===== src/rtl/xor_stream_pkg.sv =====
// Shared definitions for the XOR bit stream: the default frame length and the
// state encoding of the frame statistics FSM.
package xor_stream_pkg;

   localparam int DEFAULT_FRAME_LEN = 8;

   typedef enum logic [1:0] {
      ST_IDLE  = 2'd0,
      ST_ACCUM = 2'd1,
      ST_HOLD  = 2'd2
   } state_t;

endpackage


===== src/rtl/xor_frame_stats_if.sv =====
// Bit-in / frame-result handshake bundle for xor_frame_stats.
// The master is the environment; the slave is the statistics block.
interface xor_frame_stats_if
   import xor_stream_pkg::*;
#(
   parameter int FRAME_LEN = DEFAULT_FRAME_LEN
);

   localparam int CNT_W = $clog2(FRAME_LEN + 1);

   logic             bit_in;
   logic             bit_valid;
   logic             bit_ready;
   logic             out_valid;
   logic             out_ready;
   logic             out_parity;
   logic [CNT_W-1:0] out_ones;
   logic [CNT_W-1:0] out_edges;

   modport master (
      output bit_in, bit_valid, out_ready,
      input  bit_ready, out_valid, out_parity, out_ones, out_edges
   );

   modport slave (
      input  bit_in, bit_valid, out_ready,
      output bit_ready, out_valid, out_parity, out_ones, out_edges
   );

endinterface


===== src/rtl/xor_frame_stats_frame_stats.sv =====
// Per-frame accumulator for parity, ones-count and transition count.
// clear (qualified by en) starts a new frame with the current bit.
module frame_stats #(
   parameter int CNT_W = 4
) (
   input  logic             clk,
   input  logic             rst_n,
   input  logic             clear,
   input  logic             en,
   input  logic             bit_in,
   output logic             nxt_parity,
   output logic [CNT_W-1:0] nxt_ones,
   output logic [CNT_W-1:0] nxt_edges
);

   logic             parity;
   logic             prev;
   logic [CNT_W-1:0] ones;
   logic [CNT_W-1:0] edges;

   // NOTE: every always_comb output gets a default before any branch, so no latch is inferred.
   always_comb begin
      nxt_parity = parity ^ bit_in;
      nxt_ones   = ones + CNT_W'(bit_in);
      nxt_edges  = edges + CNT_W'(bit_in != prev);
      if (clear) begin
         // First bit of a frame has no predecessor, so it never counts as an edge.
         nxt_parity = bit_in;
         nxt_ones   = CNT_W'(bit_in);
         nxt_edges  = '0;
      end
   end

   // NOTE: sequential state uses non-blocking assignments only, so every flop samples pre-edge values.
   always_ff @(posedge clk or negedge rst_n) begin
      if (!rst_n) begin
         parity <= 1'b0;
         prev   <= 1'b0;
         ones   <= '0;
         edges  <= '0;
      end else if (en) begin
         parity <= nxt_parity;
         prev   <= bit_in;
         ones   <= nxt_ones;
         edges  <= nxt_edges;
      end
   end

endmodule


===== src/rtl/xor_frame_stats.sv =====
// Frames a serial XOR bit stream and reports parity, ones and edge counts per
// frame over a registered valid/ready output.
module xor_frame_stats
   import xor_stream_pkg::*;
#(
   parameter int FRAME_LEN = DEFAULT_FRAME_LEN
) (
   input logic            clk,
   input logic            rst_n,
   xor_frame_stats_if.slave bus
);

   localparam int CNT_W = $clog2(FRAME_LEN + 1);
   localparam int IDX_W = $clog2(FRAME_LEN);
   localparam logic [IDX_W-1:0] LAST_IDX = IDX_W'(FRAME_LEN - 1);

   if (FRAME_LEN < 2) begin : g_bad_frame_len
      $error("xor_frame_stats: FRAME_LEN must be >= 2");
   end

   state_t           state, state_nxt;
   logic [IDX_W-1:0] idx, idx_nxt;
   logic             bit_ready_q;
   logic             out_valid_q, out_valid_nxt;
   logic             out_parity_q;
   logic [CNT_W-1:0] out_ones_q;
   logic [CNT_W-1:0] out_edges_q;

   logic             accept;
   logic             xfer;
   logic             acc_en;
   logic             acc_clear;
   logic             load_out;
   logic             nxt_parity;
   logic [CNT_W-1:0] nxt_ones;
   logic [CNT_W-1:0] nxt_edges;

   assign accept = bus.bit_valid && bit_ready_q;
   assign xfer   = out_valid_q && bus.out_ready;

   always_comb begin
      state_nxt     = state;
      idx_nxt       = idx;
      out_valid_nxt = out_valid_q;
      acc_en        = 1'b0;
      acc_clear     = 1'b0;
      load_out      = 1'b0;
      unique case (state)
         ST_IDLE: begin
            if (accept) begin
               acc_en    = 1'b1;
               acc_clear = 1'b1;
               idx_nxt   = IDX_W'(1);
               state_nxt = ST_ACCUM;
            end
         end
         ST_ACCUM: begin
            if (accept) begin
               acc_en = 1'b1;
               if (idx == LAST_IDX) begin
                  // Results land in the output registers on the same edge as the last bit.
                  load_out      = 1'b1;
                  out_valid_nxt = 1'b1;
                  state_nxt     = ST_HOLD;
               end else begin
                  idx_nxt = idx + IDX_W'(1);
               end
            end
         end
         ST_HOLD: begin
            if (xfer) begin
               out_valid_nxt = 1'b0;
               idx_nxt       = '0;
               state_nxt     = ST_IDLE;
            end
         end
         default: state_nxt = ST_IDLE;
      endcase
   end

   always_ff @(posedge clk or negedge rst_n) begin
      if (!rst_n) begin
         state        <= ST_IDLE;
         idx          <= '0;
         bit_ready_q  <= 1'b1;
         out_valid_q  <= 1'b0;
         out_parity_q <= 1'b0;
         out_ones_q   <= '0;
         out_edges_q  <= '0;
      end else begin
         state       <= state_nxt;
         idx         <= idx_nxt;
         bit_ready_q <= (state_nxt != ST_HOLD);
         out_valid_q <= out_valid_nxt;
         if (load_out) begin
            out_parity_q <= nxt_parity;
            out_ones_q   <= nxt_ones;
            out_edges_q  <= nxt_edges;
         end
      end
   end

   frame_stats #(
      .CNT_W (CNT_W)
   ) u_frame_stats (
      .clk        (clk),
      .rst_n      (rst_n),
      .clear      (acc_clear),
      .en         (acc_en),
      .bit_in     (bus.bit_in),
      .nxt_parity (nxt_parity),
      .nxt_ones   (nxt_ones),
      .nxt_edges  (nxt_edges)
   );

   assign bus.bit_ready  = bit_ready_q;
   assign bus.out_valid  = out_valid_q;
   assign bus.out_parity = out_parity_q;
   assign bus.out_ones   = out_ones_q;
   assign bus.out_edges  = out_edges_q;

endmodule

===== src/flat_wrapper.sv =====
// flat-port wrapper written by rule: the top's interface ports become plain ports
module xor_frame_stats_flat import xor_stream_pkg::*;
#(
   parameter int FRAME_LEN = DEFAULT_FRAME_LEN
)
  (clk, rst_n, bus_bit_in, bus_bit_valid, bus_out_ready, bus_bit_ready, bus_out_valid, bus_out_parity, bus_out_ones, bus_out_edges);
  xor_frame_stats_if #(.FRAME_LEN(FRAME_LEN)) bus_i ();
  input logic clk;
  input logic rst_n;
  input wire logic [$bits(bus_i.bit_in)-1:0] bus_bit_in;
  input wire logic [$bits(bus_i.bit_valid)-1:0] bus_bit_valid;
  input wire logic [$bits(bus_i.out_ready)-1:0] bus_out_ready;
  output wire logic [$bits(bus_i.bit_ready)-1:0] bus_bit_ready;
  output wire logic [$bits(bus_i.out_valid)-1:0] bus_out_valid;
  output wire logic [$bits(bus_i.out_parity)-1:0] bus_out_parity;
  output wire logic [$bits(bus_i.out_ones)-1:0] bus_out_ones;
  output wire logic [$bits(bus_i.out_edges)-1:0] bus_out_edges;
  assign bus_i.bit_in = bus_bit_in;
  assign bus_i.bit_valid = bus_bit_valid;
  assign bus_i.out_ready = bus_out_ready;
  assign bus_bit_ready = bus_i.bit_ready;
  assign bus_out_valid = bus_i.out_valid;
  assign bus_out_parity = bus_i.out_parity;
  assign bus_out_ones = bus_i.out_ones;
  assign bus_out_edges = bus_i.out_edges;
  xor_frame_stats #(.FRAME_LEN(FRAME_LEN)) u_core (.clk(clk), .rst_n(rst_n), .bus(bus_i));
endmodule

===== config.mk =====
export PLATFORM = asap7
export DESIGN_NAME = xor_frame_stats_flat
export DESIGN_NICKNAME = d
export VERILOG_FILES = /design/src/rtl/xor_stream_pkg.sv /design/src/rtl/xor_frame_stats_if.sv /design/src/rtl/xor_frame_stats_frame_stats.sv /design/src/rtl/xor_frame_stats.sv /design/src/flat_wrapper.sv
export SDC_FILE = /design/constraint.sdc
export NUM_CORES = 1
export LEC_CHECK = 0
export BUFFER_PORTS_ARGS = -buffer_cell BUFx2_ASAP7_75t_R
export CORE_UTILIZATION = 55
export CORNER = TC
export CTS_CLUSTER_DIAMETER = 20
export DETAILED_ROUTE_END_ITERATION = 8
export GPL_ROUTABILITY_DRIVEN = 0
export PLACE_DENSITY = 0.8
export SLEW_MARGIN = 30
export SYNTH_ARGS = -nofsm -noshare
export SYNTH_HDL_FRONTEND = slang
export SYNTH_SLANG_ARGS = --single-unit

===== constraint.sdc =====
# times in ps, capacitances in fF
create_clock -name clk -period 305 [get_ports clk]
set_input_delay 61 -clock clk [delete_from_list [all_inputs] [get_ports clk]]
set_output_delay 61 -clock clk [all_outputs]
set_load 10 [all_outputs]

===== asap7_excerpts/config.mk =====
# Some lines of asap7/config.mk
# A value set with ?= is a default, which the design's own settings replace.
export DONT_USE_CELLS          = *x1p*_ASAP7* *xp*_ASAP7*
export DONT_USE_CELLS          += SDF* ICG*
export IO_PLACER_H             ?= M4
export IO_PLACER_V             ?= M5
export MIN_ROUTING_LAYER       ?= M2
export MIN_CLK_ROUTING_LAYER   ?= M4
export MAX_ROUTING_LAYER       ?= M7

===== asap7_excerpts/tech.lef =====
# Some lines of asap7/lef/asap7_tech_1x_201209.lef
LAYER M1
  TYPE ROUTING ;
  DIRECTION VERTICAL ;
  PITCH 0.036 ;
  WIDTH 0.018 ;
END M1
LAYER M2
  TYPE ROUTING ;
  DIRECTION HORIZONTAL ;
  WIDTH 0.018 ;
  PITCH 0.045 0.036 ;
END M2
LAYER M3
  TYPE ROUTING ;
  DIRECTION VERTICAL ;
  PITCH 0.036 ;
  WIDTH 0.018 ;
END M3
LAYER M4
  TYPE ROUTING ;
  DIRECTION HORIZONTAL ;
  PITCH 0.048 ;
  WIDTH 0.024 ;
END M4
LAYER M5
  TYPE ROUTING ;
  DIRECTION VERTICAL ;
  PITCH 0.048 ;
  WIDTH 0.024 ;
END M5
LAYER M6
  TYPE ROUTING ;
  DIRECTION HORIZONTAL ;
  PITCH 0.064 ;
  WIDTH 0.032 ;
END M6
LAYER M7
  TYPE ROUTING ;
  DIRECTION VERTICAL ;
  PITCH 0.064 ;
  WIDTH 0.032 ;
  TYPE ROUTING ;
  DIRECTION VERTICAL ;
END M7
# Some lines of asap7/lef/asap7sc7p5t_28_R_1x_220121a.lef
SITE asap7sc7p5t
  CLASS CORE ;
  SIZE 0.054 BY 0.270 ;
END asap7sc7p5t

===== asap7_excerpts/setRC.tcl =====
# Some lines of asap7/setRC.tcl
# kohm/um and fF/um, for estimates until the routed wires are extracted.
set_layer_rc -layer M2 -resistance 4.62311E-02 -capacitance 1.84542E-01
set_layer_rc -layer M3 -resistance 3.63251E-02 -capacitance 1.53955E-01
set_layer_rc -layer M4 -resistance 2.03083E-02 -capacitance 1.89434E-01
set_layer_rc -layer M5 -resistance 1.93005E-02 -capacitance 1.71593E-01
set_layer_rc -layer M6 -resistance 1.18619E-02 -capacitance 1.76146E-01
set_layer_rc -layer M7 -resistance 1.25311E-02 -capacitance 1.47030E-01
set_wire_rc -signal -resistance 3.23151E-02 -capacitance 1.73323E-01
set_wire_rc -clock -resistance 5.13971E-02 -capacitance 1.44549E-01

===== asap7_excerpts/cells.lib =====
/* Excerpt of the cell library that the flow read, with its values unchanged. It holds, for a
   selection of cell families, the type with the most total area after synthesis of run 1. It also
   covers part of the worst setup path after layout of run 1. Some of that path's arcs have their
   delay table, in full. Of an arc's conditions, only those that set its delay on the path are kept.
   The other tables are samples, cut to their first index points. Units and nominal conditions, the
   same in each file, are given once. Everything else is left out. */
/* asap7/lib/NLDM/asap7sc7p5t_AO_RVT_TT_nldm_211120.lib.gz */
library (asap7sc7p5t_AO_RVT_TT_nldm_211120) {
  delay_model : table_lookup;
  capacitive_load_unit (1,ff);
  leakage_power_unit : "1pW";
  time_unit : "1ps";
  voltage_unit : "1V";
  input_threshold_pct_fall : 50;
  input_threshold_pct_rise : 50;
  nom_temperature : 25;
  nom_voltage : 0.7;
  output_threshold_pct_fall : 50;
  output_threshold_pct_rise : 50;
  slew_lower_threshold_pct_fall : 10;
  slew_lower_threshold_pct_rise : 10;
  slew_upper_threshold_pct_fall : 90;
  slew_upper_threshold_pct_rise : 90;
  operating_conditions (PVT_0P7V_25C) {
    process : 1;
    temperature : 25;
    voltage : 0.7;
  }
  power_lut_template (power_template_7x7_x1) {
    variable_1 : input_transition_time;
    variable_2 : total_output_net_capacitance;
  }
  cell (AO21x1_ASAP7_75t_R) {
    area : 0.08748;
    leakage_power () {
      value : 121.333;
    }
    pin (Y) {
      direction : output;
      function : "(A1 * A2) + (B)";
      max_capacitance : 46.08;
      internal_power () {
        related_pin : "B";
        when : "(!A1 * !A2)";
        rise_power (power_template_7x7_x1) {
          index_1 ("5, 10");
          index_2 ("0.72, 1.44, 2.88");
          values ( \
            "0.101072, 0.105126, 0.108445", \
            "0.096912, 0.100737, 0.104178" \
          );
        }
      }
    }
    pin (A1) {
      direction : input;
      capacitance : 0.556025;
    }
    pin (A2) {
      direction : input;
      capacitance : 0.57002;
    }
    pin (B) {
      direction : input;
      capacitance : 0.570737;
    }
  }
}
/* asap7/lib/NLDM/asap7sc7p5t_OA_RVT_TT_nldm_211120.lib.gz */
library (asap7sc7p5t_OA_RVT_TT_nldm_211120) {
  lu_table_template (delay_template_7x7_x1) {
    variable_1 : input_net_transition;
    variable_2 : total_output_net_capacitance;
  }
  cell (OA22x2_ASAP7_75t_R) {
    area : 0.1458;
    pin (Y) {
      direction : output;
      function : "(A1 * B1) + (A1 * B2) + (A2 * B1) + (A2 * B2)";
      max_capacitance : 92.16;
      timing () {
        related_pin : "B2";
        timing_sense : positive_unate;
        timing_type : combinational;
        when : "(A1 * !A2 * !B1)";
        cell_fall (delay_template_7x7_x1) {
          index_1 ("5, 10, 20, 40, 80, 160, 320");
          index_2 ("1.44, 2.88, 5.76, 11.52, 23.04, 46.08, 92.16");
          values ( \
            "26.0061, 29.6934, 35.6772, 45.9873, 65.1506, 102.704, 177.525", \
            "27.5207, 31.2037, 37.1875, 47.4945, 66.6625, 104.219, 179.033", \
            "30.7048, 34.3799, 40.3625, 50.6736, 69.8527, 107.409, 182.238", \
            "37.0852, 40.7618, 46.7563, 57.0866, 76.2784, 113.841, 188.675", \
            "47.0149, 50.8997, 57.0937, 67.612, 86.8974, 124.476, 199.3", \
            "60.6523, 64.8823, 71.4416, 82.1605, 101.595, 139.324, 214.186", \
            "79.3786, 84.1982, 91.3583, 102.576, 122.135, 159.809, 234.776" \
          );
        }
      }
    }
    pin (A1) {
      direction : input;
      capacitance : 0.547235;
    }
    pin (A2) {
      direction : input;
      capacitance : 0.585863;
    }
    pin (B1) {
      direction : input;
      capacitance : 0.500152;
    }
    pin (B2) {
      direction : input;
      capacitance : 0.554659;
    }
  }
  cell (OAI21x1_ASAP7_75t_R) {
    area : 0.11664;
    leakage_power () {
      value : 140.085;
    }
    pin (Y) {
      direction : output;
      function : "(!A1 * !A2) + (!B)";
      max_capacitance : 46.08;
    }
    pin (A1) {
      direction : input;
      capacitance : 1.1124;
    }
    pin (A2) {
      direction : input;
      capacitance : 0.952497;
    }
    pin (B) {
      direction : input;
      capacitance : 1.25069;
    }
  }
}
/* asap7/lib/NLDM/asap7sc7p5t_SEQ_RVT_TT_nldm_220123.lib */
library (asap7sc7p5t_SEQ_RVT_TT_nldm_220123) {
  lu_table_template (delay_template_7x7) {
    variable_1 : input_net_transition;
    variable_2 : total_output_net_capacitance;
  }
  power_lut_template (passive_power_template_7x1) {
    variable_1 : input_transition_time;
  }
  cell (DFFASRHQNx1_ASAP7_75t_R) {
    area : 0.37908;
    leakage_power () {
      value : 288.555;
    }
    pin (QN) {
      direction : output;
      function : "IQN";
      max_capacitance : 46.08;
      timing () {
        related_pin : "CLK";
        timing_sense : non_unate;
        timing_type : rising_edge;
        cell_fall (delay_template_7x7) {
          index_1 ("5, 10, 20, 40, 80, 160, 320");
          index_2 ("0.72, 1.44, 2.88, 5.76, 11.52, 23.04, 46.08");
          values ( \
            "52.3163, 58.133, 67.2161, 80.6453, 102.26, 141.037, 216.121", \
            "54.0278, 59.8579, 68.9454, 82.3745, 103.994, 142.767, 217.848", \
            "57.3852, 63.2169, 72.3062, 85.7377, 107.359, 146.133, 221.215", \
            "63.0432, 68.8819, 77.9739, 91.4094, 113.046, 151.79, 226.828", \
            "71.2421, 77.1001, 86.1947, 99.6339, 121.274, 160.028, 235.072", \
            "82.509, 88.3227, 97.4044, 110.844, 132.466, 171.227, 246.26", \
            "97.6352, 103.419, 112.47, 125.896, 147.549, 186.348, 261.403" \
          );
        }
      }
    }
    pin (CLK) {
      direction : input;
      capacitance : 0.462899;
      internal_power () {
        when : "(!D * !RESETN * !SETN * !QN)";
        rise_power (passive_power_template_7x1) {
          index_1 ("5, 10, 20");
          values ( \
            "0.267014, 0.264108, 0.259228" \
          );
        }
      }
    }
    pin (D) {
      direction : input;
      capacitance : 0.561679;
    }
    pin (RESETN) {
      direction : input;
      capacitance : 0.73979;
    }
    pin (SETN) {
      direction : input;
      capacitance : 1.07945;
    }
    ff (IQN,IQNN) {
      clear : "!SETN";
      clocked_on : "CLK";
      next_state : "!D";
      preset : "!RESETN";
    }
  }
}

# After elaboration in Yosys (flattened, before gate mapping)
# Cells that the tools add are included.
[classes]
add_sub_neg = 3
multipliers = 0
div_mod_pow = 0
n_lt_le_gt_ge = 0
eq_ne = 10
shifts = 0
mux = 23
bitwise_logic = 1
n_reduce_logical = 8
[ops]
columns = ["operator", "n"]
rows = [
  ["$mux W3", 4],
  ["$mux W1", 10],
  ["$pmux W3 S3", 1],
  ["$add A4 B1 Y4", 2],
  ["$mux W2", 4],
  ["$mux W4", 2],
  ["$ne A2 B1 Y1 const B", 4],
  ["$pmux W2 S3", 1],
  ["$reduce_and A5 Y1", 1],
  ["$ne A2 B2 Y1 const B", 2],
  ["$reduce_and A4 Y1", 1],
  ["$add A3 B1 Y3 const B", 1],
  ["$eq A3 B3 Y1 const B", 1],
  ["$reduce_bool A3 Y1", 1],
  ["$eq A2 B1 Y1 const B", 1],
  ["$eq A2 B2 Y1 const B", 1],
  ["$logic_and A1 B1 Y1", 2],
  ["$logic_not A2 Y1", 1],
  ["$pmux W1 S2", 1],
  ["$reduce_bool A2 Y1", 1],
  ["$reduce_or A2 Y1", 1],
  ["$ne A1 B1 Y1", 1],
  ["$xor A1 B1 Y1", 1],
]
[word_totals]
regBits = 26
latchBits = 0
ramBits = 0
mem_bits_ro = 0
inputBits = 5
output_inout_bits = 11
elab_cells = 56
n_memories = 0

# Logic depth before layout (Yosys ltp)
# Gate-level depths: netlist of run 1.
[logic_depth]
ltp_word = 5
mapped_depth = 6
mapped_depth_nobuf = 4

# Modules after synthesis
# Synthesis of run 1 repeated with hierarchy kept, for this count alone.
[unflattened]
hier_cells = 147
hier_area_um2 = 20.966
[by_module_without_submodules]
columns = ["mod", "n_inst", "cells_each", "area_per_inst_um2", "seq_area_each_um2"]
rows = [
  ["xor_frame_stats", 1, 77, 11.285, 6.065],
  ["frame_stats", 1, 70, 9.681, 3.791],
]

# Worst setup path after synthesis of run 1
# No wires, ideal clock.
[synth_timing]
kind = "register -> register"
start = "register u_core.idx[1]"
end = "register u_core.out_edges_q[1] (netlist: u_core.bus.out_edges[1])"
setup_ps = 26.9
arrival_time_ps = 225.8
required_ps = 278.1
setup_slack_ps = 52.3
path_stages_with_launch = 6
path_buffers = 1
period_less_slack_ps = 252.7
path_cell_list = "DFFASRHQNx1 -> OR3x1 -> OR5x1 -> BUFx6f -> OR3x1 -> OAI21x1"
[synth_between]
elab_chain_len = 4
[synth_rtl]
columns = ["item", "line_no", "rtl"]
rows = [
  ["start: declaration", "xor_frame_stats.sv:22", "logic [IDX_W-1:0] idx, idx_nxt;"],
  ["start signal: assignment", "xor_frame_stats.sv:92", "idx <= idx_nxt;"],
  ["$eq A3 B3 Y1", "xor_frame_stats.sv:60", "if (idx == LAST_IDX) begin"],
  ["$mux W1", "xor_frame_stats.sv:60", ""],
  ["$mux W1", "xor_frame_stats.sv:58", "if (accept) begin"],
  ["$mux W1", "xor_frame_stats.sv:48", "unique case (state)"],
  ["end signal: assignment", "xor_frame_stats.sv:98", "out_edges_q <= nxt_edges;"],
  ["end: declaration", "xor_frame_stats.sv:27", "logic [CNT_W-1:0] out_edges_q;"],
]
# No other way between the ends.
# A chain may end at the register's enable or synchronous reset.

# Worst setup path after layout of run 1
[layout_timing]
start = "register u_core.idx[2]"
end = "register u_core.out_ones_q[0] (netlist: u_core.bus.out_ones[0])"
[layout_between]
elab_chain_len = 4
[layout_rtl]
columns = ["item", "line_no", "rtl"]
rows = [
  ["$eq A3 B3 Y1", "xor_frame_stats.sv:60", ""],
  ["$mux W1", "xor_frame_stats.sv:60", ""],
  ["$mux W1", "xor_frame_stats.sv:58", ""],
  ["$mux W1", "xor_frame_stats.sv:48", ""],
  ["end signal: assignment", "xor_frame_stats.sv:97", "out_ones_q <= nxt_ones;"],
  ["end: declaration", "xor_frame_stats.sv:26", "logic [CNT_W-1:0] out_ones_q;"],
]
# No other way between the ends.

# Cells and area after synthesis of run 1, for the excerpt's cell types
[synth_cell_usage]
columns = ["lib_cell", "n", "total_area_um2"]
rows = [
  ["DFFASRHQNx1", 26, 9.856],
  ["AO21x1", 14, 1.225],
  ["OAI21x1", 9, 1.050],
  ["OA22x2", 1, 0.146],
  ["other types (27)", 92, 8.865],
  ["all cells", 142, 21.141],
]

# Worst setup path after layout of run 1, arc by arc
# With extracted wires. A load is pins plus wire; the timer also models wire resistance, so a delay can differ from the table's value at that load.
[layout_launch]
kind = "register -> register"
launch_clock_arrival_ps = 50.2
[layout_arcs]
columns = ["lib_cell", "pins", "edge_in_out", "input_wire_delay_ps", "input_transition_ps", "load_cap_fF", "arc_delay_ps", "out_arrival_ps"]
rows = [
  ["DFFASRHQNx1", "CLK to QN", "rise to fall", 0.0, 44.1, 3.90, 83.4, 133.6],
  ["OR3x1", "C to Y", "fall to fall", 0.4, 46.4, 0.66, 35.4, 169.3],
  ["OR5x1", "E to Y", "fall to fall", 0.1, 11.9, 5.16, 67.5, 236.9],
  ["BUFx3", "A to Y", "fall to fall", 0.5, 49.3, 4.66, 34.8, 272.2],
  ["AO21x1", "B to Y", "fall to fall", 0.6, 17.2, 0.72, 23.9, 296.6],
  ["OA22x2", "B2 to Y", "fall to fall", 0.1, 10.1, 0.61, 25.4, 322.1],
]
[layout_path_end]
arrival_time_ps = 322.2
required_ps = 356.2
setup_slack_ps = 34.0

==> metrics, run 1 <==
first-pass GRT wire length=~580 um; Core Rows=22; Routed WL=338 um; GR Overflow Total=0; ratio of cells with drive above 1 in the final layout=a little under a third; period utilization=88.8%; max-slew violation count=0; LEAKAGE=15.3 nW; post-layout minimum cycle time=271 ps; crit path max fanout=7; register area share after synthesis=46.6%; die extent in x=8.20 um; largest net degree at the start of global routing=27; status=completed; vias in the first global route=1336; DRT iter0 DRCs=23; most frequent cells in the layout=DFFASRHQNx1, TIEHIx1, INVx1, BUFx2, AO21x1; Starting Density=57.8%; pre-CTS setup slack=38.6 ps; Via-to-Cell Ratio=~6.2; Worst-Margin Slew=about 110 ps; wire length on M2=between 100 and 150 um; max frequency=approximately 3700 MHz; YS warnings=1; clk_skew=about 4.8 ps; clock latency on the worst-skew pair=50 ps; CTS-repair resized insts=0; terminus of the critical flop-to-flop path=u_core.bus.out_ones[0]; Clock transition at path regs=45 ps; startpoint type of the worst setup path=flop; placed insts=~230; Post-CTS Setup Inserts=0; cell count after synthesis=around 140; I/O pin total=16; worst rel slew slack=approximately two thirds; #FFs+latches synth=26; Root Buffer=BUFx2; post-synthesis average cell area=0.149 sq um; M3 wire length=between 150 and 200 um; Core Area=around 37 sq um; final setup violation count=0; area delta synth->final=17.0%; gr usage total=6.56%; sinks on the clock net=26; Layout Nets=about 190; Tightest Hold Check Type=input port to asynchronous set/reset pin; # hold bufs at CTS=0; DRC viols=0; total of max-cap violations=0; Routed M4 length=30 um; flop2flop setup slack=34 ps; post-DP HPWL=roughly 260 um; Synth Cell Area=21.1 sq um; Port Buffers=15; final hold viol count=0; # diodes=0; maximum vdd drop=6060 uV; CTS tree=done; Avg WL per Cell=1.48 um; fin cells=229; CP endpoint kind=flop; Setup CP Type=flop to flop; fin worst setup slack=34.0 ps; Max clock buf depth=2; H-tree Lvls=1; unrepaired setup endpoints after global routing=no; Synth cell types=31; die height=about 8.2 um; PD cells=22500 nW/um^2; total die area=between 60 and 70 sq um; R2R Path Start=u_core.idx[2]; final antenna-violating net count=0; via count=1414; Worst EP arrival=approximately 320 ps; Reg2Reg Depth=5; CTS buffer count=3; 1st-pass router iterations=2; setup TNS=0 ps; Req. time, crit path=between 300 and 400 ps
## area by class of cell
cell class,instances,area (sq um)
flip-flops and latches,26,9.86
clock inverters,1,0.0729
repair buffers,20,1.53
multi-input cells,88,9.70
fillers,193,11.8
inverters,21,0.948
tie cells,26,1.14
well taps,44,1.28
clock buffers,3,0.219
## logic make-up (layout without fill, tap and decap cells)
logic type                after synthesis  count (layout)  synth area share [%]
DFF                                    26              26                  46.6
and+or+nand+nor                        40              40                  19.1
buffers and inverters                  27              45                  7.31
other                                   1              26                 0.207
xor gates and xnor gates                7               7                  5.31
AOI/OAI and AO/OA                      41              41                  21.4
## state kept, by name, indices dropped and copies added, names as in the netlist
| register | cells |
|---|---|
| u_core.idx | 3 |
| u_core.bus.out_valid | 1 |
| u_core.bus.out_parity | 1 |
| u_core.u_frame_stats.parity | 1 |
| u_core.u_frame_stats.prev | 1 |
| u_core.u_frame_stats.edges | 4 |
| u_core.state | 2 |
| u_core.bus.out_ones | 4 |
| u_core.u_frame_stats.ones | 4 |
| u_core.bus.out_edges | 4 |
| u_core.bus.bit_ready | 1 |
## critical path, stage by stage, from the launching register on
cell and delay, ps:
DFFASRHQNx1 83, OR3x1 35, OR5x1 68, BUFx3 35, AO21x1 24, OA22x2 25
## per-layer routing
| layer | up-vias | track usage [%] | share of wire (%) |
|---|---|---|---|
| M1 | 543 | - | - |
| M2 | 797 | 14.5 | 37 |
| M3 | 68 | 13.9 | 52 |
| M4 | 6 | 2.03 | 8.9 |
| M5 | 0 | 1.61 | 1.2 |
| M6 | 0 | 0 | 0 |
| M7 | - | 0 | 0 |
## report_power, final
group | internal (mW) | leakage (nW) | switching [mW] | total (mW)
registers | 0.157 | 4.42 | 0.0440 | 0.201
clock network | 0.0117 | 0.281 | 0.0309 | 0.0426
logic | 0.131 | 10.6 | 0.182 | 0.313
total | 0.300 | 15.3 | 0.257 | 0.556
## cell usage after synthesis
cell type,instances,area (sq um)
DFFASRHQNx1,26,9.86
INVx1,19,0.831
AO21x1,14,1.22
OAI21x1,9,1.05
OA21x2,8,0.816
NAND2x1,7,0.612
OR2x2,5,0.437
OR3x1,5,0.437
OR4x1,5,0.510
XNOR2x2,5,0.802
AND2x2,4,0.350
AND3x1,4,0.350
BUFx2,3,0.219
AND4x1,2,0.204
AOI22x1,2,0.292
BUFx6f,2,0.292
INVx2,2,0.117
NOR2x1,2,0.175
NOR3x1,2,0.321
OA211x2,2,0.233
OAI22x1,2,0.292
OR5x1,2,0.233
XOR2x2,2,0.321
AND5x2,1,0.292
AO22x1,1,0.131
AO31x2,1,0.233
AOI21x1,1,0.117
BUFx3,1,0.0875
OA22x2,1,0.146
OR4x2,1,0.117
TIEHIx1,1,0.0437
## stage by stage
step / utilization (%) / hold slack, ps / power [mW] / cell area (sq um)
final: 67.7 / 18.9 / 0.556 / 24.7
after global placement: 66.9 / 56.5 / 0.513 / 24.5
after detailed placement: 66.9 / 59.6 / 0.518 / 24.5
after global routing: 67.7 / 20.1 / 0.575 / 24.7
after CTS: 67.7 / 20.9 / 0.559 / 24.7
after floorplan: - / 34.3 / 0.474 / 22.2
## worst max path at each step
stage                             start  slack [ps]                      end
final                     u_core.idx[2]          34   u_core.bus.out_ones[0]
after global routing      u_core.idx[2]          27   u_core.bus.out_ones[0]
after CTS                 u_core.idx[2]          34   u_core.bus.out_ones[0]
after detailed placement  u_core.idx[2]          39   u_core.bus.out_ones[0]
after global placement    u_core.idx[2]          42   u_core.bus.out_ones[0]
after floorplan           u_core.idx[1]          52  u_core.bus.out_edges[1]
No activity file was read; power rests on OpenSTA's default activity.
==> run 2, diff against run 1 <==
CTS_BUF_LIST = BUFx4_ASAP7_75t_R   (was unset)
==> run 2 against run 1 <==
Effect of this change: count of clock-buffer cells in the layout unchanged; core utilization increased by 0.24 points; global-route usage about the same; total power increased by 1.5%; non-clock buffer count unchanged; final cell count unchanged; wire length increased by 0.89%; worst hold slack got worse by 0.57 ps; die area unchanged; register-to-register slack about the same; maximum frequency increased by 0.43%; critical path type unchanged; largest cell class unchanged.
==> metrics, run 2 (synthesis results as in run 1) <==
Clock transition at path regs=28 ps; crit-path cells=OR3x1 -> OR5x1 -> BUFx3 -> AO21x1 -> OA22x2; Worst-Margin Slew=about 120 ps; clock latency on the worst-skew pair=54 ps; most frequent cells in the layout=DFFASRHQNx1, TIEHIx1, INVx1, BUFx2, AO21x1; PD cells=22800 nW/um^2; Power Internal=just over 0.3 mW; total of max-cap violations=0; largest net degree at the start of global routing=27; Core Area=between 30 and 40 sq um; Root Buffer=BUFx4; maximum vdd drop=6230 uV; Via-to-Cell Ratio=6.11; sinks on the clock net=26; flop2flop setup slack=35 ps; Flop pwr share=35.7%; startpoint type of the worst setup path=flop; Final Util=67.9%; Net Switching=approximately 0.26 mW; CP Depth=5; Reg2Reg Depth=5; M3 wire length=179 um; Bufs and invs on worst path=1; first-pass GRT wire length=581 um; CP delay by family, top=simple AND/OR/NAND/NOR gates; CP endpoint kind=flop; CTS tree=done; Avg WL per Cell=1.49 um; max incr delay on CP=79 ps; clock power share=8.9%; max frequency=3710 MHz; DRC viols=0; post-DP HPWL=about 260 um; Layout Nets=191; Max clock buf depth=2; max-slew violation count=0; Tightest Hold Check Type=input port to asynchronous set/reset pin; Req. time, crit path=between 300 and 400 ps; area delta synth->final=17.4%; total die area=67.2 sq um; Routed WL=341 um; Routed M4 length=28 um; # diodes=0; Setup CP Type=flop to flop; # hold bufs at CTS=0; fin cells=roughly 230; H-tree Lvls=1; status=completed; R2R Path Start=u_core.idx[2]; CTS-repair resized insts=0; crit path max fanout=7; LEAKAGE=15.5 nW; register area=between 9 and 10 sq um; Comb power frac=55.5%; wire length on M2=between 100 and 150 um; Post-CTS Setup Inserts=0; switch share=45.5%; Starting Density=57.8%; die height=8.20 um; area of the multi-input gates=9.70 sq um; ratio of cells with drive above 1 in the final layout=a little under a third; final antenna-violating net count=0; DRT iter0 DRCs=20; I/O pin total=16; clk_skew=2.75 ps; filler cell count in the final layout=192; placed insts=225; die extent in x=8.20 um; Port Buffers=15; CTS buffer count=3; terminus of the critical flop-to-flop path=u_core.bus.out_ones[0]; Core Rows=22; post-layout minimum cycle time=270 ps; via count=1399; beginning of the critical path=u_core.idx[2]; final hold viol count=0; period utilization=around nine tenths; Worst EP arrival=roughly 320 ps; vias in the first global route=1339; unrepaired setup endpoints after global routing=no; setup TNS=0 ps; final setup violation count=0; Max Used Layer=M5; worst rel slew slack=63.4%; gr usage total=roughly 6.6%; GR Overflow Total=0; 1st-pass router iterations=2; CP max stage cell=DFFASRHQNx1; CP Capture Point=u_core.bus.out_ones[0]
## run 2: power groups by stage
| stage | clock, mW | combinational [mW] | sequential (mW) |
|---|---|---|---|
| after floorplan | 0 | 0.279 | 0.195 |
| after global placement | 0 | 0.309 | 0.203 |
| after detailed placement | 0 | 0.313 | 0.205 |
| after CTS | 0.0513 | 0.314 | 0.201 |
| after global routing | 0.0543 | 0.325 | 0.205 |
| final | 0.0501 | 0.313 | 0.202 |
## run 2: layout make-up
| cell class | count | share of cell area (%) |
|---|---|---|
| tie | 26 | 4.58 |
| multi-input combinational | 88 | 39.0 |
| inverter | 21 | 3.82 |
| timing repair buffer | 20 | 6.17 |
| clock buffer | 3 | 1.23 |
| sequential | 26 | 39.7 |
| tap | 44 | 5.17 |
| clock inverter | 1 | 0.294 |
## run 2: how the worst min path moves through the flow
stage	cells after the start	to	from	slack [ps]
after floorplan	0	u_core.bus.bit_ready	rst_n	34
after global placement	1	u_core.bus.out_edges[1]	u_core.bus.out_edges[1]	57
after detailed placement	1	u_core.bus.out_edges[1]	u_core.bus.out_edges[1]	60
after CTS	1	u_core.u_frame_stats.ones[2]	rst_n	22
after global routing	1	u_core.u_frame_stats.ones[1]	rst_n	21
final	1	u_core.u_frame_stats.ones[1]	rst_n	18
## run 2: metrics by stage
step,worst slack [ps],cell area (sq um),power (mW),hold slack [ps]
finish,35.2,24.8,0.565,18.4
global route,29.6,24.8,0.584,21.4
CTS,35.5,24.8,0.567,21.8
detailed placement,38.6,24.5,0.518,59.6
global placement,41.6,24.5,0.513,56.5
floorplan,52.3,22.2,0.474,34.3
## run 2: routing by layer
metal | track usage (%) | vias to the layer above
M7 | 0 | -
M5 | 1.61 | 0
M4 | 2.03 | 8
M3 | 13.9 | 64
M2 | 14.6 | 784
M6 | 0 | 0
M1 | - | 543
==> run 3, diff against run 2 <==
ABC_CLOCK_PERIOD_IN_PS = 250   (was unset)
GPL_TIMING_DRIVEN = 0   (was unset)
clock period = 250 ps   (was 305 ps; I/O delays follow)
==> run 3 against run 2 <==
Effect of this change: final cell count rose by 3.5%; total power increased by 25%; combinational power increased by 32%; worst hold slack got worse by 11 ps; clock power rose by 20%; critical path depth is 1 higher; register-to-register slack worse by 30 ps; largest power group unchanged.
==> metrics, run 3 (synthesis results as in run 1) <==
status=completed; crit path max fanout=7; die extent in x=8.20 um; worst rel slew slack=63.5%; Max clock buf depth=2; Core Area=36.6 sq um; CP delay by family, top=simple AND/OR/NAND/NOR gates; Worst EP arrival=284 ps; final antenna-violating net count=0; final setup violation count=0; most frequent cells in the layout=DFFASRHQNx1, TIEHIx1, INVx1, BUFx2, AO21x1; Avg WL per Cell=about 1.5 um; I/O pin total=16; clk_skew=3.10 ps; LEAKAGE=16.9 nW; first-pass GRT wire length=roughly 600 um; area of the multi-input gates=approximately 9.7 sq um; H-tree Lvls=1; Bufs and invs on worst path=2; area delta synth->final=21.2%; Via-to-Cell Ratio=6.15; crit-path cells=BUFx6f -> OR3x1 -> OR5x1 -> BUFx6f -> OR3x1 -> OAI21x1; Port Buffers=15; Overall Power=0.709 mW; # diodes=0; DRC viols=0; Tightest Hold Check Type=input port to asynchronous set/reset pin; startpoint type of the worst setup path=flop; setup TNS=0 ps; placed cell area=24.6 sq um; CP max stage cell=DFFASRHQNx1; M3 wire length=183 um; post-layout minimum cycle time=between 200 and 250 ps; design area=25.6 sq um; max incr delay on CP=64 ps; wire length on M2=129 um; Max Used Layer=M5; post-DP HPWL=252 um; maximum vdd drop=8380 uV; DRT iter0 DRCs=66; clock latency on the worst-skew pair=54 ps; register area=9.86 sq um; Core Rows=22; CP endpoint kind=flop; Setup CP Type=flop to flop; die height=8.20 um; # hold bufs at CTS=0; total of max-cap violations=0; CTS buffer count=3; Req. time, crit path=289 ps; ratio of cells with drive above 1 in the final layout=33.7%; GR Overflow Total=0; sinks on the clock net=26; filler cell count in the final layout=slightly above 200; 1st-pass router iterations=2; period utilization=98.1%; via count=1458; Root Buffer=BUFx4; Starting Density=57.8%; Routed WL=351 um; max frequency=4080 MHz; Clock transition at path regs=27 ps; unrepaired setup endpoints after global routing=yes; CTS tree=done; Layout Nets=199; max-slew violation count=0; vias in the first global route=1383; largest net degree at the start of global routing=27; Worst-Margin Slew=117 ps; PD cells=27700 nW/um^2; gr usage total=6.93%; final hold viol count=0; Routed M4 length=28 um; total die area=67.2 sq um
## run 3: changes by cell type in the layout (fill, tap and decap cells not counted), sizes merged
cell / delta
BUF: +8
## run 3: cell type report
| cell class | instances | area share [%] |
|---|---|---|
| Buffer | 6 | 2.33 |
| Clock buffer | 3 | 1.20 |
| Clock inverter | 1 | 0.228 |
| Inverter | 21 | 3.81 |
| Multi-Input combinational cell | 88 | 37.8 |
| Sequential cell | 26 | 38.5 |
| Tap cell | 44 | 5.01 |
| Tie cell | 26 | 4.44 |
| Timing Repair Buffer | 22 | 6.66 |
## run 3: routing by layer
metal / track usage (%) / vias up
M1: - / 559
M2: 14.7 / 806
M3: 15.0 / 84
M4: 1.72 / 9
M5: 2.45 / 0
M6: 0 / 0
M7: 0 / -
## run 3: worst paths after layout
check                                   startpoint                      end  slack (ps)  cells past startpoint
max                                  u_core.idx[0]  u_core.bus.out_edges[1]           5                      6
min                                          rst_n   u_core.bus.out_ones[3]           7                      1
max reg2reg                          u_core.idx[0]  u_core.bus.out_edges[1]           5                      6
min reg2reg                u_core.bus.out_edges[1]  u_core.bus.out_edges[1]          56                      1
max in group asynchronous                    rst_n     u_core.bus.bit_ready         182                      1
min in group clk                     bus_bit_valid          u_core.state[0]          36                      3
## run 3: where the power goes
group	internal [mW]	switching, mW	leakage [nW]
Sequential	0.192	0.0440	4.42
Clock	0.0230	0.0370	0.409
Combinational	0.176	0.237	12.1
Total	0.391	0.318	16.9
## run 3: per-stage QoR
step                hold slack, ps  std cells  worst slack (ps)  utilization (%)
detailed placement            58.0        226             -18.5             67.3
global route                  10.3        237             -1.02             70.1
CTS                           10.9        234              2.71             69.3
global placement              56.4        226             -13.8             67.3
finish                        7.19        237              4.74             70.1
floorplan                     23.3        167              5.91                -
## run 3: what timing repair did
item	in CTS	in global routing
setup buffers	4	3
endpoints found under the setup margin	9	6
pin swaps	0	0
resized for setup	2	0
gates cloned	0	0
